`src/rtl/alu_pkg.sv`:
```
// Shared definitions for the simple_alu slice: opcode encoding and the status flag bundle.
package alu_pkg;

    localparam int ALU_OP_WIDTH = 3;

    typedef enum logic [ALU_OP_WIDTH-1:0] {
        OP_ADD = 3'b000,
        OP_SUB = 3'b001,
        OP_AND = 3'b010,
        OP_OR  = 3'b011,
        OP_XOR = 3'b100,
        OP_NOT = 3'b101,
        OP_SHL = 3'b110,
        OP_SHR = 3'b111
    } alu_op_t;

    typedef struct packed {
        logic carry;
        logic zero;
        logic negative;
        logic overflow;
    } alu_flags_t;

endpackage

```
`src/rtl/alu_shifter.sv`:
```
// Combinational logical shifter; shiftOut is the last bit pushed off the end, 0 for a zero shift.
module alu_shifter
    import alu_pkg::*;
#(
    parameter int WIDTH   = 4,
    parameter int SHAMT_W = $clog2(WIDTH)
) (
    input  logic [WIDTH-1:0]   value,
    input  logic [SHAMT_W-1:0] amount,
    input  logic               shiftRight,
    output logic [WIDTH-1:0]   shifted,
    output logic               shiftOut
);

    logic [WIDTH:0] leftWide;
    logic [WIDTH:0] rightWide;

    // One guard bit on each side catches the final shifted-out bit and stays 0 when amount is 0.
    assign leftWide  = {1'b0, value} << amount;
    assign rightWide = {value, 1'b0} >> amount;

    always_comb begin
        shifted  = leftWide[WIDTH-1:0];
        shiftOut = leftWide[WIDTH];
        if (shiftRight) begin
            shifted  = rightWide[WIDTH:1];
            shiftOut = rightWide[0];
        end
    end

endmodule

```
`src/rtl/simple_alu.sv`:
```
// Registered 4-bit ALU: combinational datapath for 8 ops feeding one result/flag register stage.
module simple_alu
    import alu_pkg::*;
#(
    parameter int WIDTH    = 4,
    parameter int OP_WIDTH = 3
) (
    input  logic                clk,
    input  logic                rst,
    input  logic [WIDTH-1:0]    operandA,
    input  logic [WIDTH-1:0]    operandB,
    input  logic [OP_WIDTH-1:0] aluOp,
    output logic [WIDTH-1:0]    result,
    output logic                carry,
    output logic                zero,
    output logic                negative,
    output logic                overflow
);

    localparam int SHAMT_W = $clog2(WIDTH);

    alu_op_t          op;
    logic [WIDTH:0]   sumWide;
    logic [WIDTH:0]   diffWide;
    logic [WIDTH-1:0] shiftedValue;
    logic             shiftOut;
    logic [WIDTH-1:0] nextResult;
    alu_flags_t       nextFlags;
    logic [WIDTH-1:0] resultReg;
    alu_flags_t       flagsReg;

    assign op       = alu_op_t'(aluOp);
    assign sumWide  = {1'b0, operandA} + {1'b0, operandB};
    assign diffWide = {1'b0, operandA} - {1'b0, operandB};

    alu_shifter #(
        .WIDTH   (WIDTH),
        .SHAMT_W (SHAMT_W)
    ) shifter (
        .value      (operandA),
        .amount     (operandB[SHAMT_W-1:0]),
        .shiftRight (op == OP_SHR),
        .shifted    (shiftedValue),
        .shiftOut   (shiftOut)
    );

    // The top bit of the widened difference doubles as the unsigned borrow.
    always_comb begin
        nextResult         = '0;
        nextFlags          = '0;
        case (op)
            OP_ADD: begin
                nextResult         = sumWide[WIDTH-1:0];
                nextFlags.carry    = sumWide[WIDTH];
                nextFlags.overflow = (operandA[WIDTH-1] == operandB[WIDTH-1]) &&
                                     (sumWide[WIDTH-1] != operandA[WIDTH-1]);
            end
            OP_SUB: begin
                nextResult         = diffWide[WIDTH-1:0];
                nextFlags.carry    = diffWide[WIDTH];
                nextFlags.overflow = (operandA[WIDTH-1] != operandB[WIDTH-1]) &&
                                     (diffWide[WIDTH-1] != operandA[WIDTH-1]);
            end
            OP_AND: nextResult = operandA & operandB;
            OP_OR:  nextResult = operandA | operandB;
            OP_XOR: nextResult = operandA ^ operandB;
            OP_NOT: nextResult = ~operandA;
            OP_SHL, OP_SHR: begin
                nextResult      = shiftedValue;
                nextFlags.carry = shiftOut;
            end
            default: nextResult = '0;
        endcase
        nextFlags.zero     = (nextResult == '0);
        nextFlags.negative = nextResult[WIDTH-1];
    end

    // Reset leaves a zero result, so zero is the only flag that comes up set.
    always_ff @(posedge clk) begin
        if (rst) begin
            resultReg <= '0;
            flagsReg  <= '{carry: 1'b0, zero: 1'b1, negative: 1'b0, overflow: 1'b0};
        end else begin
            resultReg <= nextResult;
            flagsReg  <= nextFlags;
        end
    end

    assign result   = resultReg;
    assign carry    = flagsReg.carry;
    assign zero     = flagsReg.zero;
    assign negative = flagsReg.negative;
    assign overflow = flagsReg.overflow;

endmodule

```
`config.mk`:
```
export PLATFORM = asap7
export DESIGN_NAME = simple_alu
export DESIGN_NICKNAME = d
export VERILOG_FILES = /design/src/rtl/alu_pkg.sv /design/src/rtl/alu_shifter.sv /design/src/rtl/simple_alu.sv
export SDC_FILE = /design/constraint.sdc
export NUM_CORES = 1
export LEC_CHECK = 0
export BUFFER_PORTS_ARGS = -buffer_cell BUFx4_ASAP7_75t_R
export CELL_PAD_IN_SITES_DETAIL_PLACEMENT = 1
export CELL_PAD_IN_SITES_GLOBAL_PLACEMENT = 2
export CORE_AREA = 1 1 7.6 7.8
export CORNER = TC
export CTS_CLUSTER_SIZE = 30
export DETAILED_ROUTE_END_ITERATION = 16
export DIE_AREA = 0 0 8.6 8.8
export GPL_ROUTABILITY_DRIVEN = 1
export PLACE_DENSITY_LB_ADDON = 0.1
export SLEW_MARGIN = 0
export SYNTH_ARGS = -nofsm -noshare
export SYNTH_HDL_FRONTEND = slang
export SYNTH_SLANG_ARGS = --single-unit
```
`constraint.sdc`:
```
# times in ps, capacitances in fF
create_clock -name clk -period 660 [get_ports clk]
set_input_delay 66 -clock clk [delete_from_list [all_inputs] [get_ports clk]]
set_output_delay 66 -clock clk [all_outputs]
set_load 0.5 [all_outputs]
```
==> metrics.txt, run 1 <==
Synth Register Bits=7; Max Root-Sink Buffers=2; Leak=13.8 nW; CTS H-tree depth=1; gpl congestion=0.480; initial core utilization=0.376; Synthesis Warnings=1; max-slew violation count=0; Cell Area, Synth=15.9 um^2; worst-margin pin slew=112 ps; synthesized area per cell=0.113 um^2; nature of the critical path endpoint=flop; clk slew on worst S/H paths=14 ps; post-CTS setup buffer count=0; max-cap violation count=0; # DRC=0; Power, Total=0.0000506 W; count of different cell masters after synthesis=37; gr ovfl total=0; worst endpoint required time=around 700 ps; Mapped Nets=157; first-pass GRT wire length=~600 um; clock sink count=7; wirelength, routed=354 um; Root Buffer Master=BUFx2; min-delay src=rst; via count=1289; CTS tree=done; share of layout cells above drive strength 1=0.410; # setup viols final=0; Synth area leaders=DFFHQNx1, AO21x1, NAND2x1; Post-Synthesis Cells=about 140; DRT Pass-1 Iters=2; DR WL/cell=1.74 um; setup_tns=0 ps; Hold Path End=carry$_SDFF_PP0_; Final Hold Viols=0; Max rail drop VDD=between 300 and 400 uV; core area=42.3 um^2; Die ar.=75.7 um^2; post-detailed-route count of antenna-violating nets=0; Hold Path Stages=2; CTS Buf Count=3; Slew headroom=0.650; Die H=roughly 8.8 um; Vias/cell=6.32; GRT Resource Usage Total=0.0598; Hold Crit Class=input pin to flop; WP data arrival=between 300 and 400 ps; count of buffers from port buffering=20; initial drt markers=26; Power Dens Cells=2720 nW/um^2; design area=18.6 um^2; CTS Hold Bufs=0; Cells after DPL=200; final net count=around 170; Area after DPL=~18 um^2; Antenna Cells=0; crit start category=input pin; Synth top area share=0.128; vias in the first global route=between 1000 and 1500; num rows=24; # resized after CTS=0; Most used DFF post-synth=DFFHQNx1; IO Pins=21; sequential element share of the synthesized area=0.128; RSZ-0062 raised after global routing=false; area leader, netlist=DFFHQNx1; Tmin final=363 ps; Final period util=0.549; die width=between 8 and 9 um; status=finished, final reports clean; Async SR Flop Fraction=0; Area Overhead vs Synth=17.0%; Post-Layout Cell Count=204; CP Class=input pin to flop; Layout Utilization=0.440; crit-path max FO=15; achievable frequency=2760 MHz; largest net degree at the start of global routing=21; Final HPWL DP=290 um; most frequent cells in the layout=INVx1, BUFx4, AO21x1
[report_power, final]
part / internal [W] / switching (W) / total (W)
Combinational: 0.0000128 / 0.0000130 / 0.0000258
Sequential: 0.0000141 / 0.000000295 / 0.0000144
Clock: 0.00000608 / 0.00000433 / 0.0000104
Total: 0.0000330 / 0.0000176 / 0.0000506
[routing by layer]
metal | routed length, um | track usage | part of all wire
M5 | 12 | 0.0213 | 0.034
M2 | 128 | 0.119 | 0.36
M3 | 188 | 0.131 | 0.53
M7 | 0 | 0 | 0
M6 | 0 | 0 | 0
M4 | 25 | 0.0155 | 0.071
[synthesized netlist by cell type, types with 4 or more instances]
master,n
AND2x2,4
OA21x2,7
INVx1,20
AO21x1,13
OAI21x1,4
OA211x2,5
NAND2x1,12
OR3x1,6
NOR2x1,7
DFFHQNx1,7
BUFx6f,4
AO221x1,5
[registers in the layout, indices dropped and copies added (netlist names)]
name      cells
carry         1
overflow      1
result        4
zero          1
[worst max-delay path: stages]
cell,delay [ps]
BUFx4,34
INVx2,27
FAx1,32
FAx1,65
NOR2x1,25
XNOR2x2,30
AOI211x1,14
OA222x2,36
AO31x2,23
AND4x2,32
[worst max-delay path by stage]
stage | slack [ps] | depth (start not counted) | end | start
3_5_place_dp | 253 | 10 | zero$_SDFF_PP1_ | operandB[1]
5_1_grt | 288 | 10 | zero$_SDFF_PP1_ | operandB[1]
2_1_floorplan | 316 | 9 | zero$_SDFF_PP1_ | operandB[1]
3_3_place_gp | 259 | 10 | zero$_SDFF_PP1_ | operandB[1]
4_1_cts | 298 | 10 | zero$_SDFF_PP1_ | operandB[1]
6_report | 297 | 10 | zero$_SDFF_PP1_ | operandB[1]
[metrics by stage]
step           setup WS [ps]  hold WS, ps
2_1_floorplan            316         64.1
3_3_place_gp             259         94.1
3_5_place_dp             253         94.1
4_1_cts                  298         52.8
5_1_grt                  288         52.1
6_report                 297         53.5
[cell type report]
cell class	instances	area [um^2]
clock buffers	4	0.292
fillers	304	23.7
inverters	24	1.12
flip-flops and latches	7	2.04
well taps	48	1.40
repair buffers	20	2.04
multi-input cells	101	11.7
[logic make-up after synthesis]
kind of cell | count (synthesis) | synth area share
AND/OR/NAND/NOR | 45 | 0.275
adder cells (fa/ha/maj) | 6 | 0.0632
buffers and inverters | 33 | 0.135
flip-flops | 7 | 0.128
AO/OA/AOI/OAI | 46 | 0.359
XOR/XNOR | 4 | 0.0403
(Power assumes the default switching activity.)
==> run 2: changes to the inputs <==
- ABC_AREA: unset -> 1
- CORE_AREA: 1 1 7.6 7.8 -> 1 1 8.2 8.4
- DIE_AREA: 0 0 8.6 8.8 -> 0 0 9.2 9.4
- clock period: 660 -> 340 ps (I/O delays scaled with it)
==> run 2 against run 1 <==
Effect of this change: flip-flop and latch count is the same; non-clock buffer count grew 1; power grew 100%; count of clock-buffer cells in the layout is the same; cell count grew 15%; global-route usage shrank 0.59 points; die area grew 14%; first-iteration DRC count shrank 54%; synthesized cell count grew 16%; worst hold slack lost 33 ps; critical endpoint unchanged; highest routed layer unchanged.
==> metrics.txt, run 2 <==
status=finished, final reports clean (unchanged); Mapped Nets=180 (was 157); # DRC=0 (unchanged); via count=1259 (was 1289); WP depth=11 (was 10); Top delay family on crit path=adder cells (unchanged); Root Buffer Master=BUFx2 (unchanged); synthesized area per cell=0.105 um^2 (was 0.113 um^2); first-pass GRT wire length=604 um (was 583 um); Antenna Cells=0 (unchanged); most frequent cells in the layout=NAND2x1, INVx1, NOR2x1, BUFx4, AOI21x1 (was INVx1, BUFx4, AO21x1); DRT Pass-1 Iters=2 (unchanged); gpl congestion=0.512 (was 0.480); vias in the first global route=1304 (was 1300); Layout Utilization=0.391 (was 0.440); max-slew violation count=0 (unchanged); Max rail drop VDD=878 uV (was 326 uV); # resized after CTS=0 (unchanged); share of layout cells above drive strength 1=0.249 (was 0.410); post-CTS setup buffer count=0 (unchanged); largest net degree at the start of global routing=12 (was 21); crit path launch=operandB[0] (was operandB[1]); Tmin final=between 200 and 300 ps; CTS H-tree depth=1 (unchanged); CP max-delay cell=FAx1 (unchanged); CTS Buf Count=3 (unchanged); Power, Total=0.000102 W (was 0.0000506 W); initial drt markers=12 (was 26); Async SR Flop Fraction=0 (unchanged); die width=9.20 um (was 8.60 um); post-placement worst setup slack=38.2 ps (was 253 ps); worst hold slack=20.3 ps (was 53.5 ps); sequential element share of the synthesized area=0.118 (was 0.128); gr ovfl total=0 (unchanged); core area=52.0 um^2 (was 42.3 um^2); Filler cells=360 (was 304); Slew headroom=0.827 (was 0.650); num rows=27 (was 24); worst-margin pin slew=55.3 ps (was 112 ps); Critical Path Max Stage Delay=38 ps (was 65 ps); commonest non-fill, non-tap cell in the layout=NAND2x1; crit start category=input pin (unchanged); Post-Synthesis Cells=164 (was 141); cell with the most instances after synthesis=NAND2x1 (was INVx1); GRT Resource Usage Total=0.0539 (was 0.0598); Synth top area share=0.152 (was 0.128); initial core utilization=0.332 (was 0.376); setup_tns=0 ps (unchanged); Most used DFF post-synth=DFFHQNx1 (unchanged); crit-path max FO=8 (was 15); Final period util=0.759; Synth Register Bits=7 (unchanged); Synthesis Warnings=1 (unchanged); WP data arrival=288 ps (was 387 ps); max-cap violation count=0 (unchanged); DR WL/cell=1.53 um (was 1.74 um); final net count=198 (was 173); Largest register FFs=4 (unchanged); # setup viols final=0 (unchanged); clock sink count=7 (unchanged); Area Overhead vs Synth=17.8% (was 17.0%); Final WS setup=81.8 ps (was 297 ps); RSZ-0062 raised after global routing=false (unchanged); Die H=9.40 um (was 8.80 um); Die ar.=86.5 um^2 (was 75.7 um^2); Final HPWL DP=329 um (was 290 um); CTS tree=done (unchanged); clk slew on worst S/H paths=14 ps (about the same); nature of the critical path endpoint=flop (unchanged); Cell Chain, Critical Path=BUFx4 -> NAND2x1 -> FAx1 -> FAx1 -> INVx1 -> AOI21x1 -> OAI21x1 -> OAI21x1 -> NOR2x1 -> AOI21x1 -> NOR3x1 (was BUFx4 -> INVx2 -> FAx1 -> FAx1 -> NOR2x1 -> XNOR2x2 -> AOI211x1 -> OA222x2 -> AO31x2 -> AND4x2); Synth area leaders=NAND2x1, DFFHQNx1, NOR2x1 (was DFFHQNx1, AO21x1, NAND2x1); IO Pins=21 (unchanged); Power Dens Cells=5010 nW/um^2 (was 2720 nW/um^2); area leader, netlist=NAND2x1 (was DFFHQNx1); Post-synth top cells=NAND2x1, INVx1, NOR2x1, AOI21x1 (was INVx1, AO21x1, NAND2x1); count of buffers from port buffering=20 (unchanged); count of different cell masters after synthesis=26 (was 37); Max Root-Sink Buffers=2 (unchanged); CTS Hold Bufs=0 (unchanged); achievable frequency=3870 MHz; wirelength, routed=360 um (was 354 um); CP Class=input pin to flop (unchanged); Leak=14.8 nW (was 13.8 nW); crit path to=zero$_SDFF_PP1_ (unchanged); post-detailed-route count of antenna-violating nets=0 (unchanged); Final Hold Viols=0 (unchanged); worst endpoint required time=369 ps (was 684 ps); Cell Area, Synth=17.2 um^2 (was 15.9 um^2); Worst Path Buf+Inv=2 (unchanged); Hold Crit Class=input pin to flop (unchanged); Vias/cell=5.36 (was 6.32)
run 2: worst min-delay path by stage:
stage	start	end	slack, ps	cells past startpoint
finish	rst	result[2]$_SDFF_PP0_	20	2
global route	rst	result[2]$_SDFF_PP0_	20	2
CTS	rst	result[2]$_SDFF_PP0_	20	2
detailed placement	rst	result[3]$_SDFF_PP0_	61	2
global placement	rst	result[3]$_SDFF_PP0_	61	2
floorplan	rst	result[3]$_SDFF_PP0_	32	1
run 2: per-stage QoR:
step / std cells / instance area (um^2)
final: 235 / 20.3
after global routing: 235 / 20.3
after CTS: 235 / 20.3
after detailed placement: 231 / 20.0
after global placement: 231 / 20.0
after floorplan: 164 / 17.2
run 2: layout make-up:
cell class              instances  area, um^2  area share
inverters                      31        1.49      0.0732
multi-input cells             118        12.8       0.630
flip-flops and latches          7        2.04       0.101
clock buffers                   4       0.292      0.0144
well taps                      54        1.57      0.0775
repair buffers                 21        2.13       0.105
run 2: power breakdown:
group	switching, W	internal, W	total (W)
clock	0.00000838	0.0000118	0.0000202
sequential	0.000000593	0.0000276	0.0000282
combinational	0.0000313	0.0000222	0.0000534
run 2: kinds of logic after synthesis:
logic type / after synthesis / share of synthesized area
buf+inv: 39 / 0.140
xor+xnor: 4 / 0.0372
flops: 7 / 0.118
simple gates: 69 / 0.394
compound gates: 42 / 0.275
fa+ha+maj: 3 / 0.0355
run 2: layer usage:
| metal | vias up | track usage | wire length (um) |
|---|---|---|---|
| M3 | 40 | 0.112 | 181 |
| M5 | 0 | 0.0149 | 9 |
| M1 | 540 | - | - |
| M2 | 669 | 0.123 | 149 |
| M4 | 10 | 0.00838 | 19 |
| M6 | 0 | 0 | 0 |
| M7 | - | 0 | 0 |
